**src/rtl/burst_counter.sv**
```systemverilog
// burst_counter: enable-gated modulo-MAX counter producing a sequential
// address per accepted word and a registered one-cycle done pulse at the
// end of each MAX-word block.
// Optional macro BURST_COUNTER_CHECK_EN adds simulation-only $error checks
// (parameter range, X/Z on ena/cnt outside reset, cnt out of range); it has
// no functional effect.
module burst_counter #(
  parameter int CW  = 16,
  parameter int MAX = 1024
) (
  input  logic          clk,
  input  logic          rst,
  input  logic          ena,
  output logic [CW-1:0] cnt,
  output logic          done
);

  // Terminal value held one bit wider so MAX == 2^CW does not overflow.
  localparam logic [CW:0] LAST = (CW+1)'(MAX - 1);

  logic [CW-1:0] cnt_q, cnt_d;
  logic          done_q, done_d;
  logic          term;

  assign term = ({1'b0, cnt_q} == LAST);

  // Next-state: advance or wrap on ena, pulse done only on a terminal accept.
  always_comb begin
    cnt_d  = cnt_q;
    done_d = 1'b0;
    if (ena) begin
      if (term) begin
        cnt_d  = '0;
        done_d = 1'b1;
      end else begin
        cnt_d  = cnt_q + CW'(1);
      end
    end
  end

  // State registers; reset wins over ena.
  always_ff @(posedge clk) begin
    if (rst) begin
      cnt_q  <= '0;
      done_q <= 1'b0;
    end else begin
      cnt_q  <= cnt_d;
      done_q <= done_d;
    end
  end

  assign cnt  = cnt_q;
  assign done = done_q;

`ifdef BURST_COUNTER_CHECK_EN
  // Simulation-only sanity checks; they never alter state.
  always_ff @(posedge clk) begin
    if (MAX < 1 || longint'(MAX) > (longint'(1) << CW))
      $error("burst_counter: MAX=%0d outside 1..2^%0d", MAX, CW);
    if (!rst && ($isunknown(ena) || $isunknown(cnt_q)))
      $error("burst_counter: unknown value on ena or cnt");
    if ({1'b0, cnt_q} > LAST)
      $error("burst_counter: cnt=%0d not below MAX=%0d", cnt_q, MAX);
  end
`endif

endmodule

```
**config.mk**
```make
export PLATFORM = ihp-sg13g2
export DESIGN_NAME = burst_counter
export DESIGN_NICKNAME = d
export VERILOG_FILES = /design/src/rtl/burst_counter.sv
export SDC_FILE = /design/constraint.sdc
export NUM_CORES = 1
export LEC_CHECK = 0
export BUFFER_PORTS_ARGS = -buffer_cell sg13g2_buf_1
export CORE_MARGIN = 24
export CORE_UTILIZATION = 25
export CTS_BUF_LIST = sg13g2_buf_8
export CTS_CLUSTER_DIAMETER = 30
export DETAILED_ROUTE_END_ITERATION = 8
export MAX_ROUTING_LAYER = Metal4
export PLACE_DENSITY_LB_ADDON = 0.08
export RECOVER_POWER = 100
export SYNTH_ARGS = -nofsm -noshare
export SYNTH_HDL_FRONTEND = slang
export SYNTH_SLANG_ARGS = --single-unit
```
**constraint.sdc**
```tcl
create_clock -name clk -period 1.3 [get_ports clk]
set_input_delay 0.26 -clock clk [delete_from_list [all_inputs] [get_ports clk]]
set_output_delay 0.26 -clock clk [all_outputs]
set_load 0.02 [all_outputs]
```
==> metrics.log <==
[metrics] number of hold buffers added after cts: 0
[metrics] I/O pin count: 20
[metrics] switching part of the total: between 10% and 20%
[metrics] setup bufs post-CTS: 0
[metrics] vias per cell: 5.04
[metrics] port bufs: 19
[metrics] final RePlAce weighted congestion: between 0.5 and 0.6
[metrics] total vias in the final route: just under 700
[metrics] kind of capture point of the worst setup path: register
[metrics] worst hold-check path type: in -> reg
[metrics] sequence of cells on the critical path: nand4_1, buf_1, nor4_1, xnor2_1, nor2_1
[metrics] insertion delay of the later-clocked pin in the worst-skew pair: about 0.14 ns
[metrics] die extent in x: 127 um
[metrics] total number of H-tree levels: 2
[metrics] minimum setup slack in the final design: ~0.21 ns
[metrics] Metal3 layer wire length in the routed design: 1340 um
[metrics] number of iterations in the first detailed-routing pass: 3
[metrics] DR iter-0 viols: 36
[metrics] worst setup slack after placement: between 0.15 and 0.2 ns
[metrics] post-synthesis average cell area: ~17 um^2
[metrics] wl on Metal2: between 1500 and 2000 um
[metrics] grt ovf: 0
[metrics] switching power of the nets: 0.182 mW
[metrics] final cell count without fillers: about 140
[metrics] initial antenna violation count: 0
[metrics] Setup Total Neg Slack: 0 ns
[metrics] number of max-fanout violations in the final report: 0
[metrics] depth of the most critical reg-to-reg path: 5
[metrics] filler cell count: approximately 420
[metrics] number of well taps: 0
[metrics] RSZ-0062 raised after global routing: no
[metrics] Core ar.: around 5900 um^2
[metrics] highest signal layer in the routed design: Metal4
[metrics] number of global-route vias before repair: approximately 760
[metrics] actual slew at the worst max-slew pin: around 0.22 ns
[metrics] end of the worst register-to-register path: cnt[11]
[metrics] GR Util All Layers: 3.89%
[metrics] Max-Cap Viols: 0
[metrics] number of different library cells in the post-synthesis netlist: 24
[metrics] remaining max-slew budget at the tightest pin: about nine tenths
[metrics] cells after synthesis: 90
[metrics] number of instances in the placed design: around 130
[metrics] Synth top area share: approximately 54%
[metrics] final setup violation count: 0
[metrics] critical path required time: 1.32 ns
[metrics] result of the run: completed
[metrics] Post-route DRC: 0
[metrics] most common cell after layout, fill and taps aside: buf_1
[metrics] Post-Route Hold Slack: between 0.3 and 0.4 ns
[metrics] Critical Path Slowest Stage Cell: nand4_1
[metrics] Fin Clk Skew: 0.000715 ns
[metrics] Max Fclk: approximately 920 MHz
[metrics] Syn. warnings: 1
[metrics] power share of the sequential group: 60.2%
[metrics] full die area: approximately 16,000 um^2
[metrics] worst-path maximum fanout: 5
[metrics] effective utilization at floorplan: approximately a quarter
[metrics] minimum clock period: approximately 1.1 ns
[metrics] max incr delay on CP: approximately 0.22 ns
[metrics] Clock Power Share: between 30% and 40%
[metrics] Synth area leader: dfrbpq_1
[metrics] CTS root buffer: buf_8
[metrics] Final ANT Viol Nets: 0
[metrics] depth of the worst hold-timing path: 2
[metrics] CTS tree: built
[metrics] pin count of the biggest net entering global routing: 9
[metrics] Critical Path Source Type: register
[metrics] Antenna Diode Count: 0
[metrics] placement row count: 20
[metrics] fin crit share: a little over four fifths
[metrics] area growth from synthesis to layout: 26.4%
[metrics] termination of the worst setup path: cnt[11]
[metrics] count of pins over their slew limit: 0
[metrics] Combinational Power Share: 2.7%
[metrics] half-perimeter wire length after detailed placement: 2400 um
[metrics] most frequent cells in the layout: buf_1, dfrbpq_1, tiehi
[metrics] Routed WL per cell: 21.7 um
[metrics] Final Hold Vio Count: 0
[metrics] worst vdd ir: around 4.6 mV
[metrics] final wirelength: ~3000 um
[metrics] Setup CP Type: reg -> reg
[metrics] total power after layout: 1.20 mW
[metrics] Metal4 routed wirelength: around 9 um
[metrics] leading post-synthesis cells by cell area: dfrbpq_1, xnor2_1, nor2_1, nand4_1, nor4_1
[metrics] Clock Tree Buf Depth: 2
[metrics] WP depth: 5
[metrics] number of gates resized after cts: 0
[metrics] total of flip-flops plus latches after synthesis: 17
[metrics] Pwr per Cell Area: roughly 600 nW/um^2
[metrics] Worst Setup SP: cnt[2]
[metrics] sequential-to-total area share from yosys stat: a little over half
[metrics] leakage power of the design: between 200 and 250 nW
[metrics] Internal Pwr Total: between 1 and 1.5 mW
[metrics] number of sinks driven by the clock tree: 17
[metrics] cell area after technology mapping: about 1500 um^2
[metrics] Final Net Count: ~140
[metrics] clock input transition at the sequential cells of the worst setup and hold paths: about 0.030 ns
[metrics] first-pass GRT wire length: between 4000 and 5000 um
[metrics] critical register-to-register path startpoint: cnt[2]
[metrics] Buf+Inv Stages, Crit Path: 1
[metrics] kind of cell with the highest combined delay on the critical path: simple AND/OR/NAND/NOR gates
[metrics] share of layout cells above drive strength 1: roughly 5.1%
[metrics] Inserted Clock Buffers: 5
[metrics] data arrival time of the worst path: about 1.1 ns
[metrics] Register-to-Register Setup Slack: 0.21 ns
[metrics] die outline height: roughly 130 um
## cell type report
type / instances / area [um^2] / share of cell area, %
repair buffers: 26 / 189 / 9.65
multi-input cells: 63 / 644 / 32.9
flip-flops and latches: 17 / 833 / 42.6
clock buffers: 5 / 118 / 6.03
inverters: 6 / 32.7 / 1.67
clock inverters: 3 / 16.3 / 0.835
tie cells: 17 / 123 / 6.31
## state kept, by name (all words and copies together), names as in the netlist
register,count
done,1
cnt,16
## power by group through the flow
stage          registers [mW]  logic, mW  clock network, mW
4_1_cts                 0.720     0.0331              0.461
3_3_place_gp            0.727     0.0332                  0
3_5_place_dp            0.726     0.0328                  0
2_1_floorplan           0.730     0.0162                  0
5_1_grt                 0.721     0.0379              0.483
6_report                0.721     0.0328              0.444
## metrics by stage
stage / cell area, um^2 / util, %
after floorplan: 1660 / -
after global placement: 1830 / 31.0
after detailed placement: 1830 / 31.0
after CTS: 1970 / 33.2
after global routing: 1960 / 33.1
final: 1960 / 33.1
## layer usage
metal | track usage [%] | vias to the layer above
Metal5 | - | -
Metal2 | 6.81 | 292
Metal3 | 4.64 | 2
Metal4 | 0 | 0
Metal1 | - | 396
## cells in the mapped netlist, drive strengths merged
library cell  instances
and3                  1
xor2                  2
or3                   1
nor3                  4
xnor2                10
tiehi                 1
nand4                 5
mux2                  1
buf                   3
nand2b                1
o21ai                 2
or2                   1
nor2                 17
a21o                  1
nor4                  4
nand3                 4
inv                   6
dfrbpq               17
nand3b                1
nand2                 4
nor2b                 1
a21oi                 3
## worst min-delay path by stage
stage,startpoint,endpoint,slack [ns]
after global routing,rst,cnt[4],0.33
after detailed placement,cnt[14],cnt[14],0.32
after floorplan,cnt[14],cnt[14],0.36
after CTS,rst,cnt[4],0.31
after global placement,cnt[14],cnt[14],0.32
final,rst,cnt[4],0.32
## cells by family (layout without fill, tap and decap cells)
logic type      count (synthesis)  after routing  synth area share [%]
compound gates                  6              6                  3.75
xor+xnor                       12             12                  11.3
buf+inv                         9             40                  3.52
flops                          17             17                  53.8
mux                             1              1                  1.17
other cells                     1             17                 0.469
simple gates                   44             44                  26.0
(Power assumes the default switching activity.)
